===== src/rtl/sub_pkg.sv =====
// Shared definitions for the bit-serial subtractor: controller state encoding
// and the default operand width.
package sub_pkg;

    localparam int DEFAULT_WIDTH = 8;

    // Controller states; the 2-bit encoding is visible on waveforms and fixed.
    typedef enum logic [1:0] {
        IDLE = 2'd0,
        RUN  = 2'd1,
        DONE = 2'd2
    } state_t;

endpackage


===== src/rtl/full_subtractor.sv =====
// One-bit full subtractor: X - Y - Bin, producing difference D and borrow Bout.
module full_subtractor (
    input  logic X,
    input  logic Y,
    input  logic Bin,
    output logic D,
    output logic Bout
);

    // Difference bit and borrow out of this bit position.
    assign D    = X ^ Y ^ Bin;
    assign Bout = (~X & Y) | (~(X ^ Y) & Bin);

endmodule


===== src/rtl/serial_subtractor.sv =====
// Bit-serial subtractor: computes (A - B) mod 2^WIDTH one bit per clock,
// LSB first, with a final borrow that flags A < B (unsigned).
module serial_subtractor
    import sub_pkg::*;
#(
    parameter int WIDTH = DEFAULT_WIDTH
) (
    input  logic             clk,
    input  logic             rst,
    input  logic             start,
    input  logic [WIDTH-1:0] A,
    input  logic [WIDTH-1:0] B,
    output logic             busy,
    output logic             done,
    output logic [WIDTH-1:0] D,
    output logic             Bout
);

    localparam int               CNT_W    = $clog2(WIDTH + 1);
    localparam logic [CNT_W-1:0] LAST_BIT = CNT_W'(WIDTH - 1);
    localparam logic [CNT_W-1:0] CNT_ONE  = CNT_W'(1);

    state_t           state;
    state_t           state_next;
    logic [WIDTH-1:0] a_sh;
    logic [WIDTH-1:0] b_sh;
    logic [WIDTH-1:0] d_sh;
    logic             brw;
    logic [CNT_W-1:0] cnt;
    logic             accept;
    logic             bit_diff;
    logic             bit_brw;

    // A start is only honoured when no subtraction is in flight.
    assign accept = start && (state != RUN);

    full_subtractor u_fs (
        .X    (a_sh[0]),
        .Y    (b_sh[0]),
        .Bin  (brw),
        .D    (bit_diff),
        .Bout (bit_brw)
    );

    // State register with synchronous reset.
    always_ff @(posedge clk) begin
        // NOTE: non-blocking in clocked blocks so every flop samples pre-edge values.
        if (rst) begin
            state <= IDLE;
        end else begin
            state <= state_next;
        end
    end

    // Next-state logic: RUN lasts exactly WIDTH cycles; DONE may chain straight into RUN.
    always_comb begin
        // NOTE: default first so no path leaves state_next unassigned (no latch).
        state_next = state;
        case (state)
            IDLE:    if (start) state_next = RUN;
            RUN:     if (cnt == LAST_BIT) state_next = DONE;
            DONE:    state_next = start ? RUN : IDLE;
            default: state_next = IDLE;
        endcase
    end

    // Status outputs decoded from the state alone, so busy and done are exclusive.
    always_comb begin
        busy = 1'b0;
        done = 1'b0;
        case (state)
            RUN:     busy = 1'b1;
            DONE:    done = 1'b1;
            default: ;
        endcase
    end

    // Datapath: load on accept, then shift operands right and the result in from the MSB.
    always_ff @(posedge clk) begin
        // NOTE: every datapath flop is reset; D and Bout are outputs that must read 0 after reset.
        if (rst) begin
            a_sh <= '0;
            b_sh <= '0;
            d_sh <= '0;
            brw  <= 1'b0;
            cnt  <= '0;
        end else if (accept) begin
            a_sh <= A;
            b_sh <= B;
            d_sh <= '0;
            brw  <= 1'b0;
            cnt  <= '0;
        end else if (state == RUN) begin
            a_sh <= {1'b0, a_sh[WIDTH-1:1]};
            b_sh <= {1'b0, b_sh[WIDTH-1:1]};
            d_sh <= {bit_diff, d_sh[WIDTH-1:1]};
            brw  <= bit_brw;
            cnt  <= cnt + CNT_ONE;
        end
    end

    // The borrow flop is frozen outside RUN, so after the last bit it is the final borrow.
    assign D    = d_sh;
    assign Bout = brw;

endmodule


===== config.mk =====
export PLATFORM = ihp-sg13g2
export DESIGN_NAME = serial_subtractor
export DESIGN_NICKNAME = d
export VERILOG_FILES = /design/src/rtl/sub_pkg.sv /design/src/rtl/full_subtractor.sv /design/src/rtl/serial_subtractor.sv
export SDC_FILE = /design/constraint.sdc
export NUM_CORES = 1
export LEC_CHECK = 0
export ABC_AREA = 1
export BUFFER_PORTS_ARGS = -buffer_cell sg13g2_buf_2
export CORE_AREA = 18 18 89 92
export DETAILED_ROUTE_END_ITERATION = 10
export DIE_AREA = 0 0 107 110
export PLACE_DENSITY = 0.88
export SLEW_MARGIN = 10
export SYNTH_ARGS = -nofsm -noshare
export SYNTH_HDL_FRONTEND = slang
export SYNTH_SLANG_ARGS = --single-unit

===== constraint.sdc =====
create_clock -name clk -period 1.1 [get_ports clk]
set_input_delay 0.055 -clock clk [delete_from_list [all_inputs] [get_ports clk]]
set_output_delay 0.055 -clock clk [all_outputs]
set_load 0.05 [all_outputs]

== After elaboration in Yosys (flattened, before gate mapping) ==
Index checks and enable logic that the tools add are counted.
W data, S select, Z words.

* Bitwise logic cells: 7
* Reduce and logical (&&, ||, !) cells: 5
* Add/sub/neg operators: 1
* Muxes and demuxes: 10
* Eq/ne operators: 6

{| class="wikitable"
|+ Operators with widths
! operator !! number
|-
| $mux W8 || 4
|-
| $pmux W2 S3 || 1
|-
| $add A4 B1 Y4 const B || 1
|-
| $eq A4 B3 Y1 const B || 1
|-
| $mux W2 || 2
|-
| $ne A2 B2 Y1 const B || 2
|-
| $mux W1 || 3
|-
| $and A1 B1 Y1 || 2
|-
| $eq A2 B1 Y1 const B || 1
|-
| $eq A2 B2 Y1 const B || 1
|-
| $logic_not A2 Y1 || 1
|-
| $ne A2 B1 Y1 const B || 1
|-
| $not A1 Y1 || 2
|-
| $reduce_and A2 Y1 || 1
|-
| $reduce_bool A2 Y1 || 1
|-
| $reduce_or A2 Y1 || 1
|-
| $xor A1 B1 Y1 || 2
|-
| $logic_and A1 B1 Y1 || 1
|-
| $or A1 B1 Y1 || 1
|}

* Flip-flop bits (word level): 31
* Logic and storage cells: 35
* Output and inout port bits: 11

== Logic depth before layout (Yosys ltp) ==
Gate-level depths: netlist (run 1).

* Depth after elaboration: 4
* Gate-level depth with buffers: 8
* Mapped depth without buffers: 7

== Cells and area by module ==
From an unflattened synthesis (run 1), not the netlist that was laid out.

* Cell total of the unflattened synthesis: 200
* Area, all modules: 2959.3 µm²

{| class="wikitable"
|+ By module, submodules not included
! module !! area each (µm²) !! times used !! sequential area each (µm²) !! cells each
|-
| serial_subtractor || 2870.4 || 1 || 1518.7 || 189
|-
| full_subtractor || 88.9 || 1 || 0.0 || 11
|}

== Worst setup path before layout (run 1) ==
Ideal clock, no wire load.

* Path type: register to register
* Start point: register state[0]
* End point: register brw, in the netlist Bout
* Data required time: 977 ps
* Path buffers: 2
* Arrival: 704 ps
* Stages on the path, launching flop included: 7
* Slack: 273 ps
* Period minus slack after synthesis: 827 ps
* Path through: dfrbpq_1 -> inv_1 -> nor2_2 -> buf_8 -> buf_4 -> nand3_1 -> a21oi_1

* Cells in the longest elaborated chain, start to end: 3

{| class="wikitable"
|+ Ends and longest elaborated chain
! item !! line !! RTL
|-
| from (decl) || serial_subtractor.sv:23 || <nowiki>state_t state;</nowiki>
|-
| from (signal assigned) || serial_subtractor.sv:51 || <nowiki>state <= state_next;</nowiki>
|-
| $ne A2 B1 Y1 || serial_subtractor.sv:35 || <nowiki>assign accept = start && (state != RUN);</nowiki>
|-
| $logic_and A1 B1 Y1 || serial_subtractor.sv:35 ||
|-
| $reduce_or A2 Y1 (no source line) || n/a ||
|-
| to (signal assigned) || serial_subtractor.sv:97 || <nowiki>brw <= bit_brw;</nowiki>
|-
| to (decl) || serial_subtractor.sv:28 || <nowiki>logic brw;</nowiki>
|}

Several ways; a longest one is shown, not always the timed one.
A chain may end at the register's enable or synchronous reset.

== Worst setup path in the final report (run 1) ==
* Start point: register state[0]
* End point: output busy

* Cells in the longest elaborated chain, start to end: 2

{| class="wikitable"
|+ Ends and longest elaborated chain
! item !! line !! RTL
|-
| $eq A2 B1 Y1 || serial_subtractor.sv:71 || <nowiki>case (state)</nowiki>
|-
| $mux W1 || serial_subtractor.sv:71 ||
|-
| to (decl) || serial_subtractor.sv:13 || <nowiki>output logic busy,</nowiki>
|}

Every way passes these cells.

==> out/results.ini, run 1 <==
[outcome]
status=complete, no violations

[routing]
via_per_inst=4.884
drc=0
wl_per_cell_um=17.40
wl_metal3_mm=1.949
vias=1343
metal2_length_mm=2.781
dr.first_iter.drc_count=67
drt-pass1-iter-count=4
metal4_length_um=55
antenna_left=0
drt_wl_total_mm=4.786

[sta]
tightestPinTransition_ns=0.1910
finalHoldViolCount=0
skew_ns=0.003533
setup_violations=0
fmax_ghz=1.011
fin_crit_ns=0.9895
drv_fanout=0
setup_slack_ns=0.1105
rsz0062_at_grt=false
tns_ns=0
slew_headroom=0.9238
slew_viol_final=0
finalCritPeriodShare=0.8996

[clock_tree]
cts_tree=built
clock-sinks=31
clock_path_buffers=2
cts-root-buf=buf_4
cts_made_buffers=9
h-tree-depth=3
clk_pin_slew_ns=0.04
worstSkewPairLatency_ns=0.21
cts_setup_buffers=0

[global_route]
grt_overflow=0
grt_pass1_wl_mm=7.682
grt_antenna_before_repair=0
grt_use_total=0.06214
grt_max_degree=9
grt_pass1_vias=1270

[placement]
gp_congestion=0.4939
pre_cts_slack_ns=0.1365
port_buffers=29
dpl.hpwl_mm=3.777

[layout]
utilization=0.6975
drive_gt1_frac=0.1745
fin_nets=295
multi_input_area_um2=1216
fillCellCount=276
antenna_cells=0
seq_area_um2=1519
syn_to_final_growth_pct=21.07

[synth]
yosysMostFrequentCell=nand2_1
synth-simple-area-share=0.3791
muxShareOfSynthArea=0
synth_area_leaders=dfrbpq_1 (52%), nand2_1 (16%), nor2_1 (7.2%), nand3_1 (5.3%), nor2b_1 (5.3%)
synth_xor_area_frac=0
avgSynthCellArea_um2=14.52
yosysTopAreaCellShare=0.5202
ys_types=18
synth_area_um2=2919
ys_ff_latch=31
yosys.area.top_type=dfrbpq_1
yosys_warnings=1
seq_area_frac_synth=0.5202
synth_top_flop_cell=dfrbpq_1
synth_comb_area_leader=simple AND/OR/NAND/NOR gates
syn_inst=201
yosys-top-cells-count=nand2_1 (64), dfrbpq_1 (31), nor2_1 (29)
synth-compound-area-share=0.03729

[pwr]
powerDensity_nw_per_um2=676.9
power_leakage_uw=0.1067
power_uw=2392
ir_drop_mv=5.686

[worst_setup_path]
crit_type=reg -> out
end_kind=primary output
startpoint_type=flip-flop
worstPathMaxFanout=8
worst_ep_arrival_time_ns=0.93
crit_required_ns=1.04

[floorplan]
coreArea_um2=5068
rows=19
initial_core_util=0.5761
die_y_um=110
die_w_um=107
die_area_um2=11770
tap_cells=0
ioPinCount=30

[hold_path]
min_path_type=in -> reg

[run]
cap_viol_max_count=0

==> flip-flops by register name, indices dropped and copies added (netlist names) <==
signal and cells:
D 8, a_sh 8, b_sh 8, cnt 4, state 2, Bout 1
==> layout by cell type, fill, tap and decap left out <==
| cell type | count |
|---|---|
| nand3_1 | 17 |
| tiehi | 31 |
| nand2_1 | 64 |
| buf_4 | 10 |
| o21ai_1 | 2 |
| dlygate4sd3_1 | 1 |
| inv_2 | 1 |
| dfrbpq_1 | 31 |
| nor2b_1 | 17 |
| nor2_2 | 2 |
| buf_2 | 30 |
| nor2_1 | 29 |
| nand2_2 | 3 |
| nor3_1 | 4 |
| a21oi_1 | 10 |
| buf_1 | 11 |
| nor3_2 | 2 |
| inv_1 | 10 |
==> critical path, stage by stage, from the launching register on <==
cell	delay (ns)
dfrbpq_1	0.20
inv_1	0.06
nor2_2	0.14
buf_4	0.16
buf_2	0.15
==> per-layer routing <==
| metal | track usage | share of wire |
|---|---|---|
| Metal5 | 0 | 0 |
| Metal4 | 0 | 0.011 |
| Metal2 | 0.1659 | 0.58 |
| Metal3 | 0.08995 | 0.41 |
==> final timing paths <==
kind,from,endpoint,slack (ns),depth (start not counted)
hold reg to reg,a_sh[7]$_SDFFE_PP0P_,a_sh[7]$_SDFFE_PP0P_,0.31,2
hold / removal,B[7],b_sh[7]$_SDFFE_PP0P_,0.02,3
setup reg to reg,state[0]$_SDFFE_PP0P_,a_sh[2]$_SDFFE_PP0P_,0.13,8
setup / recovery,state[0]$_SDFFE_PP0P_,busy,0.11,4
==> area by class of cell <==
| class | instances | share of cell area |
|---|---|---|
| tie | 31 | 0.06366 |
| timing repair buffer | 43 | 0.1083 |
| inverter | 10 | 0.01591 |
| multi-input combinational | 150 | 0.3439 |
| sequential | 31 | 0.4297 |
| clock inverter | 1 | 0.001540 |
| clock buffer | 9 | 0.03696 |
==> power breakdown <==
| part | switching [uW] | internal (uW) | total [uW] |
|---|---|---|---|
| clock | 252 | 301 | 553 |
| sequential | 19.3 | 1590 | 1610 |
| combinational | 147 | 85.7 | 233 |
==> kinds of logic after synthesis <==
| family | count (synthesis) |
|---|---|
| other | 1 |
| AOI/OAI and AO/OA | 12 |
| DFF | 31 |
| and+or+nand+nor | 138 |
| buffers and inverters | 19 |
==> per-stage QoR <==
| stage | instances | area (um2) | hold slack, ns |
|---|---|---|---|
| after floorplan | 231 | 3137 | 0.1644 |
| final | 275 | 3534 | 0.01925 |
| after CTS | 275 | 3527 | 0.01122 |
| after global routing | 275 | 3534 | 0.007311 |
| after detailed placement | 264 | 3375 | 0.2118 |
| after global placement | 264 | 3375 | 0.2036 |
==> what timing repair did <==
action,4_1_cts,5_1_grt
resized for setup,0,2
hold buffers,1,0
endpoints found under the hold margin,3,0
endpoints found under the setup margin,0,1
No activity file was read; power rests on OpenSTA's default activity.
==> run 2, diff against run 1 <==
CORE_AREA = 18 18 96 99   (was 18 18 89 92)
DIE_AREA = 0 0 114 117   (was 0 0 107 110)
PLACE_DENSITY = 0.79   (was 0.88)
SYNTH_HIERARCHICAL = 1   (was default)
clock period = 0.8 ns   (was 1.1 ns; I/O delays follow)
==> run 2 against run 1 <==
The flow now finishes with violations (setup timing); worst setup slack lost 0.14 ns; critical path depth increased by 1; combinational power increased by 72%; synthesized area grew 1.4%; clock power grew 39%; count of clock-buffer cells in the layout unchanged; first-iteration DRC count shrank 39%.
==> out/results.ini, run 2 <==
[routing]
wl_per_cell_um=17.64
metal4_length_um=67
wl_metal3_mm=2.054
dr.first_iter.drc_count=41
antenna_left=0
via_per_inst=4.801
metal2_length_mm=3.029
drc=0
vias=1402
drt-pass1-iter-count=4
drt_wl_total_mm=5.151

[synth]
synth_top_flop_cell=dfrbpq_1
synth_comb_area_leader=simple AND/OR/NAND/NOR gates
seq_area_frac_synth=0.5132
yosysTopAreaCellShare=0.5132
ys_types=19
syn_inst=200
yosys-top-cells-count=nand2_1 (58), nor2_1 (39), dfrbpq_1 (31)
synth_xor_area_frac=0
synth_area_leaders=dfrbpq_1 (51%), nand2_1 (14%), nor2_1 (9.6%), a21oi_2 (4.9%), nand3_1 (4.9%)
synth_area_um2=2959
yosys_warnings=4
synth-compound-area-share=0.05518
synth-simple-area-share=0.3685
yosysMostFrequentCell=nand2_1
yosys.area.top_type=dfrbpq_1
muxShareOfSynthArea=0
ys_ff_latch=31
avgSynthCellArea_um2=14.80

[sta]
skew_ns=0.003346
fin_crit_ns=0.8326
slew_viol_final=0
setup_slack_ns=-0.03257
rsz0062_at_grt=true
fmax_ghz=1.201
slew_headroom=0.9331
finalCritPeriodShare=1.041
setup_violations=20
tightestPinTransition_ns=0.1676
drv_fanout=0
finalHoldViolCount=0

[layout]
most-common-layout-cells=nand2_1 (47), buf_2 (34), tiehi (31), nor2_1 (31), dfrbpq_1 (30)
fin_nets=312
utilization=0.6526
stdcell_area_um2=4028
drive_gt1_frac=0.3356
final_cells=292
antenna_cells=0
syn_to_final_growth_pct=36.11
final_common_cell=nand2_1

[placement]
dpl.hpwl_mm=3.840
port_buffers=29
place_inst=270
post_dp_cell_area_um2=3485
pre_cts_slack_ns=-0.06550
gp_congestion=0.4869

[clock_tree]
worstSkewPairLatency_ns=0.22
h-tree-depth=3
clk_pin_slew_ns=0.04
cts-root-buf=buf_4
clock-sinks=31
cts_made_buffers=9
cts_tree=built
clock_path_buffers=2

[worst_setup_path]
crit_buf_inv=4
timing.rr.start=state[1]$_SDFFE_PP0P_
crit_slowest_cell=dfrbpq_2
crit_chain=inv_4 > nand2_2 > inv_4 > buf_16 > buf_16
worst_ep_arrival_time_ns=0.79
startpoint_type=flip-flop
cpLargestDelayFamily=buffers and inverters
critPathLaunch=state[1]$_SDFFE_PP0P_
end_kind=primary output
worstPathMaxFanout=6
crit_required_ns=0.76
critical_path.max_stage_delay_ns=0.19
crit_type=reg -> out

[run]
cap_viol_max_count=0

[global_route]
grt_max_degree=9
grt_overflow=0
grt_pass1_wl_mm=8.150
grt_use_total=0.05692
grt_pass1_vias=1445
grt_antenna_before_repair=0

[outcome]
violations=setup timing
status=complete, but fails checks

[floorplan]
ioPinCount=30
die_y_um=117
initial_core_util=0.4794
coreArea_um2=6173
rows=21
die_w_um=114
die_area_um2=13340
tap_cells=0

[hold_path]
min_path_type=in -> reg
worstHoldStart=B[6]

[pwr]
ir_drop_mv=7.973
powerDensity_nw_per_um2=833.6
power_leakage_uw=0.1566

-- run 2: changes by cell type after synthesis, moves of 3 or more --
cell / delta
a21oi_1: -8
a21oi_2: +10
inv_1: -5
inv_2: +3
nand2_1: -6
nor2_1: +10
-- run 2: worst reg2reg max path, stage by stage, from the launching register on --
cell and delay (ns):
dfrbpq_2 0.19, inv_4 0.03, nand2_2 0.10, buf_2 0.12, buf_8 0.08, nand3_1 0.04, nand2_1 0.06, nor2_1 0.06
nor2_1 0.03
-- run 2: what timing repair did --
| item | CTS | global route |
|---|---|---|
| endpoints found under the hold margin | 6 | 0 |
| setup buffers | 5 | 5 |
| pin swaps | 8 | 7 |
| gates resized for setup | 17 | 34 |
| cloned | 0 | 0 |
| endpoints found under the setup margin | 29 | 32 |
| hold buffers | 3 | 0 |
-- run 2: path summary, 6_finish.rpt --
path                           to  slack [ns]  depth (start not counted)
max reg2reg  b_sh[2]$_SDFFE_PP0P_       -0.03                          8
min reg2reg  b_sh[7]$_SDFFE_PP0P_        0.31                          2
max                          busy       -0.03                          5
min          b_sh[6]$_SDFFE_PP0P_        0.06                          4
-- run 2: final cells by class --
| cell class | instances | area (um2) |
|---|---|---|
| fillers | 336 | 2145 |
| flip-flops and latches | 31 | 1520 |
| multi-input cells | 150 | 1334 |
| repair buffers | 61 | 745.7 |
| tie cells | 31 | 225.0 |
| clock buffers | 9 | 130.6 |
| inverters | 9 | 67.13 |
| clock inverters | 1 | 5.443 |
-- run 2: logic make-up (layout without fill, tap and decap cells) --
kind of cell / Yosys count / count (layout)
buffers and inverters: 18 / 80
and+or+nand+nor: 138 / 138
DFF: 31 / 31
other: 1 / 31
AOI/OAI and AO/OA: 12 / 12
-- run 2: report_power, final --
part	internal, uW	switching, uW	total, uW
combinational	204	196	400
clock	414	354	767
sequential	2170	22.2	2190
total	2790	572	3360
-- run 2: through the flow --
stage | hold slack [ns] | total power, uW | TNS (ns)
after floorplan | 0.1545 | 2414 | 0
after global placement | 0.2186 | 2488 | -0.03535
after detailed placement | 0.2172 | 2493 | -0.5730
after CTS | 0.05329 | 3314 | -0.2273
after global routing | 0.04211 | 3490 | -2.121
final | 0.06187 | 3358 | -0.3654
-- run 2: metal layers --
metal | track usage | up-vias | part of all wire
Metal1 | - | 803 | -
Metal2 | 0.1455 | 581 | 0.59
Metal3 | 0.08752 | 18 | 0.40
Metal4 | 0 | 0 | 0.013
Metal5 | 0 | - | 0
